[config.mk]
export PLATFORM = ihp-sg13g2
export DESIGN_NAME = pipe_latch_skid
export DESIGN_NICKNAME = d
export VERILOG_FILES = /design/src/rtl/pipe_latch_skid.sv
export SDC_FILE = /design/constraint.sdc
export NUM_CORES = 1
export LEC_CHECK = 0
export BUFFER_PORTS_ARGS = -buffer_cell sg13g2_buf_2
export CORE_UTILIZATION = 53
export DETAILED_ROUTE_END_ITERATION = 16
export PLACE_DENSITY = 0.82
export SLEW_MARGIN = 20
export SYNTH_ARGS = -nofsm -noshare
export SYNTH_HDL_FRONTEND = slang
export SYNTH_SLANG_ARGS = --single-unit
[constraint.sdc]
create_clock -name clk_i -period 1.62 [get_ports clk_i]
set_input_delay 0.405 -clock clk_i [delete_from_list [all_inputs] [get_ports clk_i]]
set_output_delay 0.405 -clock clk_i [all_outputs]
set_load 0.02 [all_outputs]
[src/rtl/pipe_latch_skid.sv]
// Pipeline stage register with valid/ready handshake, 2-entry skid buffer and lock/flush controls.
// Optional statistics counters are built only when PIPE_LATCH_STATS_EN is defined.
module pipe_latch_skid #(
  parameter int DATA_W = 32,
  parameter int CNT_W  = 16
) (
  input  logic              clk_i,
  input  logic              rst_ni,
  input  logic              flush_i,
  input  logic              lock_i,
  input  logic              in_valid_i,
  output logic              in_ready_o,
  input  logic [DATA_W-1:0] in_data_i,
  output logic              out_valid_o,
  input  logic              out_ready_i,
  output logic [DATA_W-1:0] out_data_o,
  output logic [1:0]        occ_o,
  output logic [CNT_W-1:0]  stall_cnt_o,
  output logic [CNT_W-1:0]  flush_cnt_o
);

  logic              main_v, skid_v;
  logic [DATA_W-1:0] main_d, skid_d;
  logic              acc, emit;

  // Ready is derived from skid occupancy only, so it never depends on out_ready_i.
  assign in_ready_o  = !skid_v && !lock_i && !flush_i;
  assign out_valid_o = main_v && !lock_i && !flush_i;
  assign acc         = in_valid_i && in_ready_o;
  assign emit        = out_valid_o && out_ready_i;

  assign out_data_o = main_d;
  assign occ_o      = {skid_v, main_v ^ skid_v};

  // Lock needs no branch of its own: it forces acc and emit low, so every register holds.
  // NOTE: all state uses non-blocking assignments so each register samples pre-edge values.
  always_ff @(posedge clk_i or negedge rst_ni) begin
    if (!rst_ni) begin
      main_v <= 1'b0;
      skid_v <= 1'b0;
      main_d <= '0;
      skid_d <= '0;
    end else if (flush_i) begin
      // Payload is cleared too, so out_data_o reads 0 after a flush.
      main_v <= 1'b0;
      skid_v <= 1'b0;
      main_d <= '0;
      skid_d <= '0;
    end else if (!main_v) begin
      if (acc) begin
        main_v <= 1'b1;
        main_d <= in_data_i;
      end
    end else if (!skid_v) begin
      if (acc && emit) begin
        main_d <= in_data_i;
      end else if (acc) begin
        skid_v <= 1'b1;
        skid_d <= in_data_i;
      end else if (emit) begin
        main_v <= 1'b0;
      end
    end else if (emit) begin
      main_d <= skid_d;
      skid_v <= 1'b0;
    end
  end

`ifdef PIPE_LATCH_STATS_EN
  logic [CNT_W-1:0] stall_cnt_q, flush_cnt_q;
  logic             stall_ev, flush_ev;

  assign stall_ev = main_v && !flush_i && (lock_i || !out_ready_i);
  assign flush_ev = flush_i && (main_v || skid_v);

  // Both counters saturate at all-ones rather than wrapping.
  always_ff @(posedge clk_i or negedge rst_ni) begin
    if (!rst_ni) begin
      stall_cnt_q <= '0;
      flush_cnt_q <= '0;
    end else begin
      if (stall_ev && (stall_cnt_q != '1)) stall_cnt_q <= stall_cnt_q + 1'b1;
      if (flush_ev && (flush_cnt_q != '1)) flush_cnt_q <= flush_cnt_q + 1'b1;
    end
  end

  assign stall_cnt_o = stall_cnt_q;
  assign flush_cnt_o = flush_cnt_q;
`else
  assign stall_cnt_o = '0;
  assign flush_cnt_o = '0;
`endif

endmodule

==> results.sh, run 1 <==
export IMPL_status="finished with violations"
export IMPL_violations="fanout limit"
export IMPL_holdPathStages=3
export IMPL_max_freq_mhz=758.1
export IMPL_dp_cells=462
export IMPL_place_hpwl_um=9543
export IMPL_arrival_ns=1.51
export IMPL_finalNonFillerCells=493
export IMPL_cts_sinks=66
export IMPL_required_ns=1.81
export IMPL_setup_tns_ns=0
export IMPL_ctsLongestPathBuffers=2
export IMPL_power_w=0.003832
export IMPL_holdPathEnd="skid_d[4]"
export IMPL_finalWorstPathRequiredPeriod_ns=1.319
export IMPL_fin_hold_ws_ns=0.2539
export IMPL_grt_usage=0.08353
export IMPL_rsz0062_at_grt="false"
export IMPL_r2r_start="main_v"
export IMPL_antennaDiodeCount=0
export IMPL_drtIter0Drc=139
export IMPL_postSynthCellCount=368
export IMPL_clk_latency_ns=0.33
export IMPL_cp_top_family="simple AND/OR/NAND/NOR gates"
export IMPL_min_path_type="in -> reg"
export IMPL_p_leak_nw=264.3
export IMPL_fp_dieW_um=142.1
export IMPL_ir_drop_v=0.005063
export IMPL_reg2regPathDepth=5
export IMPL_cts_setup_buffers=0
export IMPL_cts_resized=0
export IMPL_r2r_slack_ns=0.30
export IMPL_ys_types=22
export IMPL_numPortBuffers=73
export IMPL_synthesis_area_mm2=0.006080
export IMPL_reg2reg_to="skid_d[5]"
export IMPL_wl_per_cell_um=24.08
export IMPL_drive_above_1_share=0.2637
export IMPL_std_cell_rows=27
export IMPL_initial_core_util=0.5591
export IMPL_holdBufCountCts=0
export IMPL_worstHoldStart="in_data_i[4]"
export IMPL_grt_pass1_vias=2777
export IMPL_slowest_stage="nor3_2"
export IMPL_seq_area_frac_synth=0.5318
export IMPL_multi_input_area_mm2=0.002175
export IMPL_drc=0
export IMPL_hold_violations=0
export IMPL_htreeDepth=4
export IMPL_slew_violations=0
export IMPL_nFillCells=541
export IMPL_cp_start_kind="flip-flop"
export IMPL_grt_first_pass_wirelength_um=18550
export IMPL_cp_cell_sequence="nand3b_1, nor3_2, buf_1, nand2_1, a21oi_1"
export IMPL_grt_overflow_total=0
export IMPL_layout_commonest_cell="buf_2"
export IMPL_core_mm2=0.01088
export IMPL_worst_pin_slew_ns=0.3132
export IMPL_first_pass_iters=4
export IMPL_crit_buf_inv=1
export IMPL_cap_violations=0
export IMPL_ff_latch_area_mm2=0.003233
export IMPL_grt_max_degree=17
export IMPL_antenna_found_initial=0
export IMPL_ant_nets=0
export IMPL_mostFrequentLayoutCells="buf_2, nand2_1, dfrbpq_1"
export IMPL_gp_congestion=0.4963
export IMPL_ys_ff_latch=66
export IMPL_power_density_mw_per_mm2=522.6
export IMPL_setup_viol=0
export IMPL_routed_wl_um=11870
export IMPL_worst_setup_path_type="reg -> reg"
export IMPL_ios=106
export IMPL_finalCritPeriodShare=0.8142
export IMPL_end_kind="flip-flop"
export IMPL_vias=2614
export IMPL_synth_warnings=1
export IMPL_max_slew_margin_rel=0.8751
export IMPL_crit_cells=5
export IMPL_die_height_um=142.1
export IMPL_via_per_inst=5.302
export IMPL_numCtsBuffers=17
export IMPL_tap_cell_count=0
export IMPL_fanout_violations=1
export IMPL_critPathMaxFanout=8
export IMPL_final_nets=519
export IMPL_areaGrowthSynthToFinish_pct=20.59
export IMPL_die_area_mm2=0.02019
export IMPL_clk_pin_slew_ns=0.03
export IMPL_skew_ns=0.002673
export IMPL_tritoncts="done"
export IMPL_cts_root_buffer="buf_4"
export IMPL_max_stage_delay_ns=0.30
export IMPL_avgSynthCellArea_um2=16.52
[cell usage after synthesis]
library cell / count / area [um^2]
nand2_1: 68 / 493.5
nor4_2: 1 / 21.77
nor4_1: 1 / 10.89
inv_1: 34 / 185.1
a22oi_1: 1 / 10.85
buf_8: 4 / 94.35
xor2_1: 1 / 14.52
mux2_1: 32 / 580.6
nor2_1: 6 / 43.55
nor3_2: 1 / 16.33
or2_1: 2 / 18.14
buf_2: 8 / 72.58
tielo: 1 / 7.258
or3_1: 1 / 12.70
nand3b_1: 1 / 12.70
nand2_2: 30 / 326.6
o21ai_1: 32 / 290.3
a221oi_1: 1 / 14.52
buf_1: 43 / 312.1
dfrbpq_1: 66 / 3233
a21oi_1: 32 / 290.3
nor2b_1: 2 / 18.14
[cell families (layout without fill, tap and decap cells)]
group | count (synthesis) | after routing | synth area share
other | 1 | 32 | 0.001194
buffers and inverters | 89 | 183 | 0.1092
AOI/OAI and AO/OA | 66 | 66 | 0.09967
muxes | 32 | 32 | 0.09549
and+or+nand+nor | 113 | 113 | 0.1603
DFF | 66 | 66 | 0.5318
xor gates and xnor gates | 1 | 1 | 0.002387
[state kept, by name, summed over array words and instances, names as in the netlist]
name,count
skid_v,1
skid_d,32
out_data_o,32
main_v,1
[power by group]
part / total (W) / switching [W] / internal (W)
logic: 0.000297 / 0.000187 / 0.000111
clock network: 0.00124 / 0.000476 / 0.000769
registers: 0.00229 / 0.0000181 / 0.00227
[layer usage]
metal   vias up  global-route usage  wire length (um)
Metal1     1403                   -                 -
Metal2     1164              0.2194              6556
Metal3       47              0.1232              4971
Metal4        0            0.003000               343
Metal5        -                   0                 0
[worst max-delay path by stage]
stage,startpoint,endpoint,slack [ns]
floorplan,flush_i,out_data_o[0],0.34
global placement,lock_i,skid_d[5],0.19
detailed placement,lock_i,skid_d[5],0.12
CTS,main_v,out_valid_o,0.29
global route,main_v,skid_d[5],0.19
finish,main_v,skid_d[5],0.30
[worst min-delay path: stages]
cell and delay, ns:
buf_2 0.06, nand2_1 0.03, a21oi_1 0.05
[metrics by stage]
stage	setup slack, ns	cell area [um^2]	util
floorplan	0.3423	6305	-
global placement	0.1889	6864	0.6311
detailed placement	0.1220	6864	0.6311
CTS	0.2892	7332	0.6742
global route	0.1866	7332	0.6742
finish	0.3010	7332	0.6742
[final cells by class]
| cell class | instances | share of cell area |
|---|---|---|
| Clock buffer | 17 | 0.05345 |
| Multi-Input combinational cell | 212 | 0.2967 |
| Timing Repair Buffer | 118 | 0.1415 |
| Tie cell | 32 | 0.03168 |
| Clock inverter | 14 | 0.01039 |
| Sequential cell | 66 | 0.4410 |
| Inverter | 34 | 0.02524 |
(Power assumes the default switching activity.)
==> run 2, diff against run 1 <==
--- a/config.mk
+++ b/config.mk
@@ -6,9 +6,9 @@
 export NUM_CORES = 1
 export LEC_CHECK = 0
 export BUFFER_PORTS_ARGS = -buffer_cell sg13g2_buf_2
-export CORE_UTILIZATION = 53
+export CORE_UTILIZATION = 48
 export DETAILED_ROUTE_END_ITERATION = 16
-export PLACE_DENSITY = 0.82
+export PLACE_DENSITY = 0.78
 export SLEW_MARGIN = 20
 export SYNTH_ARGS = -nofsm -noshare
 export SYNTH_HDL_FRONTEND = slang
==> constraint.sdc (replaced) <==
create_clock -name clk_i -period 1.1 [get_ports clk_i]
set_input_delay 0.275 -clock clk_i [delete_from_list [all_inputs] [get_ports clk_i]]
set_output_delay 0.275 -clock clk_i [all_outputs]
set_load 0.02 [all_outputs]
==> run 2 against run 1 <==
  * The flow still finishes with violations (fanout limit)
  * Sequential power is 47% higher
  * Flip-flop and latch count is the same
  * Combinational power up 62%
  * Via count up 1.6%
  * First-iteration DRC count up 17%
  * Register-to-register slack worse by 0.28 ns
  * Sequential share of layout area down 1.9 points
  * Cell area grew 4.7%
  * Cell count rose by 1.2%
  * Setup slack lost 0.28 ns
  * Clock power rose by 47%
  * Largest cell class unchanged
  * Highest routed layer unchanged
==> results.sh, run 2 (same netlist as run 1, synthesis figures left out) <==
export IMPL_status="finished with violations"
export IMPL_violations="fanout limit"
export IMPL_cellInternalPower_w=0.004677
export IMPL_ios=106
export IMPL_reg2regPathDepth=7
export IMPL_ant_nets=0
export IMPL_critPathMaxFanout=4
export IMPL_nFillCells=624
export IMPL_grt_first_pass_wirelength_um=18930
export IMPL_cap_violations=0
export IMPL_areaGrowthSynthToFinish_pct=26.29
export IMPL_hold_violations=0
export IMPL_numCtsBuffers=17
export IMPL_skew_ns=0.003938
export IMPL_vias=2656
export IMPL_htreeDepth=4
export IMPL_grt_max_degree=17
export IMPL_postLayoutCellArea_mm2=0.007679
export IMPL_end_kind="output pin"
export IMPL_pwr_share_seq=0.595
export IMPL_rsz0062_at_grt="true"
export IMPL_die_area_mm2=0.02177
export IMPL_placed_area_mm2=0.007111
export IMPL_p_leak_nw=338.7
export IMPL_dp_cells=462
export IMPL_pwr_share_comb=0.085
export IMPL_worst_pin_slew_ns=0.2196
export IMPL_finalWorstPathRequiredPeriod_ns=1.083
export IMPL_core_mm2=0.01226
export IMPL_arrival_ns=0.81
export IMPL_antenna_found_initial=0
export IMPL_antennaDiodeCount=0
export IMPL_grt_overflow_total=0
export IMPL_final_nets=525
export IMPL_clk_latency_ns=0.33
export IMPL_gp_congestion=0.5354
export IMPL_power_switching_w=0.0009933
export IMPL_initial_core_util=0.4959
export IMPL_numPortBuffers=73
export IMPL_r2r_slack_ns=0.02
export IMPL_min_path_type="in -> reg"
export IMPL_first_pass_iters=4
export IMPL_tap_cell_count=0
export IMPL_finalNonFillerCells=499
export IMPL_layout_commonest_cell="buf_2"
export IMPL_cts_sinks=66
export IMPL_reg2reg_to="out_data_o[23]"
export IMPL_power_density_mw_per_mm2=738.5
export IMPL_clk_pin_slew_ns=0.03
export IMPL_setup_viol=0
export IMPL_drtIter0Drc=163
export IMPL_holdPathEnd="skid_d[1]"
export IMPL_wl_per_cell_um=24.37
export IMPL_grt_usage=0.07803
export IMPL_place_hpwl_um=9511
export IMPL_cts_root_buffer="buf_4"
export IMPL_mostFrequentLayoutCells="buf_2, nand2_1, dfrbpq_1"
export IMPL_holdBufCountCts=0
export IMPL_via_per_inst=5.323
export IMPL_die_height_um=147.5
export IMPL_routed_wl_um=12160
export IMPL_fin_hold_ws_ns=0.1232
export IMPL_slew_violations=0
export IMPL_fanout_violations=1
export IMPL_max_freq_mhz=923.5
export IMPL_std_cell_rows=29
export IMPL_grt_pass1_vias=2768
export IMPL_worst_setup_path_type="reg -> out"
export IMPL_drc=0
export IMPL_max_slew_margin_rel=0.9124
export IMPL_ctsLongestPathBuffers=2
export IMPL_required_ns=0.82
export IMPL_fp_dieW_um=147.5
export IMPL_r2r_start="skid_v"
export IMPL_switching_share=0.1752
export IMPL_tritoncts="done"
export IMPL_power_share_clock=0.320
export IMPL_worstHoldStart="in_data_i[1]"
export IMPL_holdPathStages=3
export IMPL_drive_above_1_share=0.3246
export IMPL_ir_drop_v=0.01187
export IMPL_finalCritPeriodShare=0.9844
export IMPL_cp_start_kind="flip-flop"
run 2: layout make-up:
class,count,area [um^2],area share
Sequential cell,66,3237,0.4216
Clock buffer,17,391.9,0.05104
Timing Repair Buffer,124,1359,0.1770
Inverter,34,185.1,0.02410
Tie cell,32,232.2,0.03025
Multi-Input combinational cell,212,2197,0.2862
Clock inverter,14,76.20,0.009924
run 2: worst max-delay path: stages (launching register included):
cell	delay [ns]
dfrbpq_2	0.20
buf_8	0.08
xor2_1	0.09
buf_2	0.11
run 2: worst max path at each step:
stage | startpoint | endpoint | slack (ns) | cells after the start
CTS | skid_v | occ_o[0] | 0.0006 | 3
floorplan | flush_i | out_data_o[0] | 0.001 | 6
finish | skid_v | occ_o[0] | 0.02 | 3
global route | skid_v | occ_o[0] | -0.05 | 3
global placement | out_ready_i | out_data_o[15] | -0.03 | 6
detailed placement | lock_i | skid_d[26] | -0.07 | 6
run 2: what timing repair did:
| action | 4_1_cts | 5_1_grt |
|---|---|---|
| endpoints found under the setup margin | 9 | 27 |
| pin swaps | 0 | 2 |
| resized for setup | 5 | 6 |
| hold endpoints to repair | 0 | 0 |
| setup buffers | 2 | 4 |
run 2: metrics by stage:
step,worst slack (ns),setup TNS [ns],utilization,total power [W]
after floorplan,0.001463,0,-,0.003668
after global placement,-0.02683,-0.5512,0.5800,0.003865
after detailed placement,-0.06936,-1.430,0.5800,0.003875
after CTS,0.0005844,0,0.6213,0.005692
after global routing,-0.04698,-0.4565,0.6263,0.005863
final,0.01712,0,0.6263,0.005671
run 2: power groups by stage:
stage | clock network [W] | registers [W] | logic [W]
finish | 0.00182 | 0.00337 | 0.000481
global route | 0.00196 | 0.00338 | 0.000524
CTS | 0.00184 | 0.00337 | 0.000476
detailed placement | 0 | 0.00341 | 0.000469
global placement | 0 | 0.00340 | 0.000461
floorplan | 0 | 0.00344 | 0.000230
run 2: layer usage:
metal,routed length [um],up-vias,global-route usage
Metal4,258,0,0
Metal1,-,1415,-
Metal5,0,-,0
Metal3,5097,52,0.1159
Metal2,6806,1189,0.2072
==> run 3, diff against run 2 <==
--- a/config.mk
+++ b/config.mk
@@ -8,7 +8,7 @@
 export BUFFER_PORTS_ARGS = -buffer_cell sg13g2_buf_2
 export CORE_UTILIZATION = 48
 export DETAILED_ROUTE_END_ITERATION = 16
-export PLACE_DENSITY = 0.78
+export PLACE_DENSITY_LB_ADDON = 0.08
 export SLEW_MARGIN = 20
 export SYNTH_ARGS = -nofsm -noshare
 export SYNTH_HDL_FRONTEND = slang
==> run 3 against run 2 <==
  * The flow finishes with violations (fanout limit, setup timing)
  * Clock power about the same
  * Via count down 0.56%
  * Clock-buffer cell count unchanged
  * Clock skew about the same
  * Combinational power up 6.9%
  * First-iteration DRC count down 40%
  * Die area unchanged
  * Fmax down 2.3%
  * Core utilization up 3.8 points
  * Sequential power about the same
  * Critical path type unchanged
==> results.sh, run 3 (same netlist as run 1, synthesis figures left out) <==
export IMPL_status="finished with violations"
export IMPL_violations="fanout limit, setup timing"
export IMPL_cts_sinks=66
export IMPL_worst_setup_path_type="reg -> out"
export IMPL_gp_congestion=0.5441
export IMPL_min_path_type="in -> reg"
export IMPL_fanout_violations=1
export IMPL_cts_root_buffer="buf_4"
export IMPL_htreeDepth=4
export IMPL_max_slew_margin_rel=0.8997
export IMPL_fin_util=0.6645
export IMPL_fp_dieW_um=147.5
export IMPL_cp_start_kind="flip-flop"
export IMPL_areaGrowthSynthToFinish_pct=33.99
export IMPL_arrival_ns=0.83
export IMPL_grt_overflow_total=0
export IMPL_place_hpwl_um=9261
export IMPL_initial_core_util=0.4959
export IMPL_worst_pin_slew_ns=0.2516
export IMPL_tritoncts="done"
export IMPL_setup_tns_ns=-0.007825
export IMPL_routed_wl_um=12240
export IMPL_grt_usage=0.07656
export IMPL_via_per_inst=5.209
export IMPL_skew_ns=0.003475
export IMPL_first_pass_iters=4
export IMPL_rsz0062_at_grt="true"
export IMPL_ctsLongestPathBuffers=2
export IMPL_tap_cell_count=0
export IMPL_wl_per_cell_um=24.15
export IMPL_cap_violations=0
export IMPL_std_cell_rows=29
export IMPL_numPortBuffers=73
export IMPL_fin_ws_ns=-0.007825
export IMPL_die_height_um=147.5
export IMPL_grt_pass1_vias=2861
export IMPL_end_kind="output pin"
export IMPL_antennaDiodeCount=0
export IMPL_clk_latency_ns=0.33
export IMPL_finalWorstPathRequiredPeriod_ns=1.108
export IMPL_hold_violations=0
export IMPL_fin_hold_ws_ns=0.1160
export IMPL_slew_violations=0
export IMPL_grt_max_degree=17
export IMPL_numCtsBuffers=17
export IMPL_die_area_mm2=0.02177
export IMPL_drive_above_1_share=0.4280
export IMPL_power_w=0.005732
export IMPL_core_mm2=0.01226
export IMPL_final_nets=533
export IMPL_drc=0
export IMPL_power_density_mw_per_mm2=703.6
export IMPL_antenna_found_initial=0
export IMPL_ant_nets=0
export IMPL_r2r_slack_ns=0.01
export IMPL_max_freq_mhz=902.7
export IMPL_drtIter0Drc=98
export IMPL_p_leak_nw=316.4
export IMPL_critPathMaxFanout=6
export IMPL_ir_drop_v=0.01510
export IMPL_clk_pin_slew_ns=0.03
export IMPL_grt_first_pass_wirelength_um=18510
export IMPL_layout_commonest_cell="buf_2"
export IMPL_finalCritPeriodShare=1.007
export IMPL_required_ns=0.82
export IMPL_vias=2641
export IMPL_mostFrequentLayoutCells="buf_2, dfrbpq_1, nand2_2"
export IMPL_ios=106
export IMPL_setup_viol=1
run 3: critical path, cell delays in order, from the launching register on:
cell and delay (ns):
dfrbpq_2 0.22, xor2_1 0.15, buf_2 0.13
run 3: repair_timing:
| item | in CTS | in global routing |
|---|---|---|
| pin swaps | 1 | 29 |
| resized for setup | 2 | 70 |
| hold buffers | 0 | 0 |
| setup endpoints to repair | 4 | 51 |
| setup buffers | 4 | 3 |
run 3: report_power, final:
group	switching [W]	internal, W
registers	0.0000244	0.00335
clock network	0.000714	0.00113
logic	0.000299	0.000214
run 3: final cells by class:
class / instances / area, um^2
tie cells: 32 / 232.2
fillers: 615 / 4113
repair buffers: 132 / 1604
inverters: 34 / 185.1
flip-flops and latches: 66 / 3237
clock inverters: 14 / 76.20
clock buffers: 17 / 391.9
multi-input cells: 212 / 2420
run 3: stage by stage:
| step | cell area, um^2 | setup slack (ns) | std cells |
|---|---|---|---|
| 3_3_place_gp | 7220 | -0.07662 | 469 |
| 2_1_floorplan | 6305 | 0.001463 | 399 |
| 5_1_grt | 8147 | -0.05091 | 507 |
| 6_report | 8147 | -0.007825 | 507 |
| 4_1_cts | 7720 | -0.01210 | 504 |
| 3_5_place_dp | 7220 | -0.06891 | 469 |
run 3: metal layers:
metal / GRT usage / vias up / wire [um]
Metal1: - / 1436 / -
Metal2: 0.1811 / 1182 / 6531
Metal3: 0.1306 / 20 / 5615
Metal4: 0 / 3 / 85
Metal5: 0 / - / 10
run 3: worst paths after layout:
| kind | depth (start not counted) | from | end |
|---|---|---|---|
| setup reg to reg | 7 | main_v | out_data_o[4] |
| setup / recovery | 2 | skid_v | occ_o[0] |
| min in group asynchronous | 1 | rst_ni | out_data_o[24] |
| max in group asynchronous | 3 | rst_ni | out_data_o[1] |
| hold / removal | 3 | in_data_i[23] | skid_d[23] |
| hold reg to reg | 2 | out_data_o[27] | out_data_o[27] |
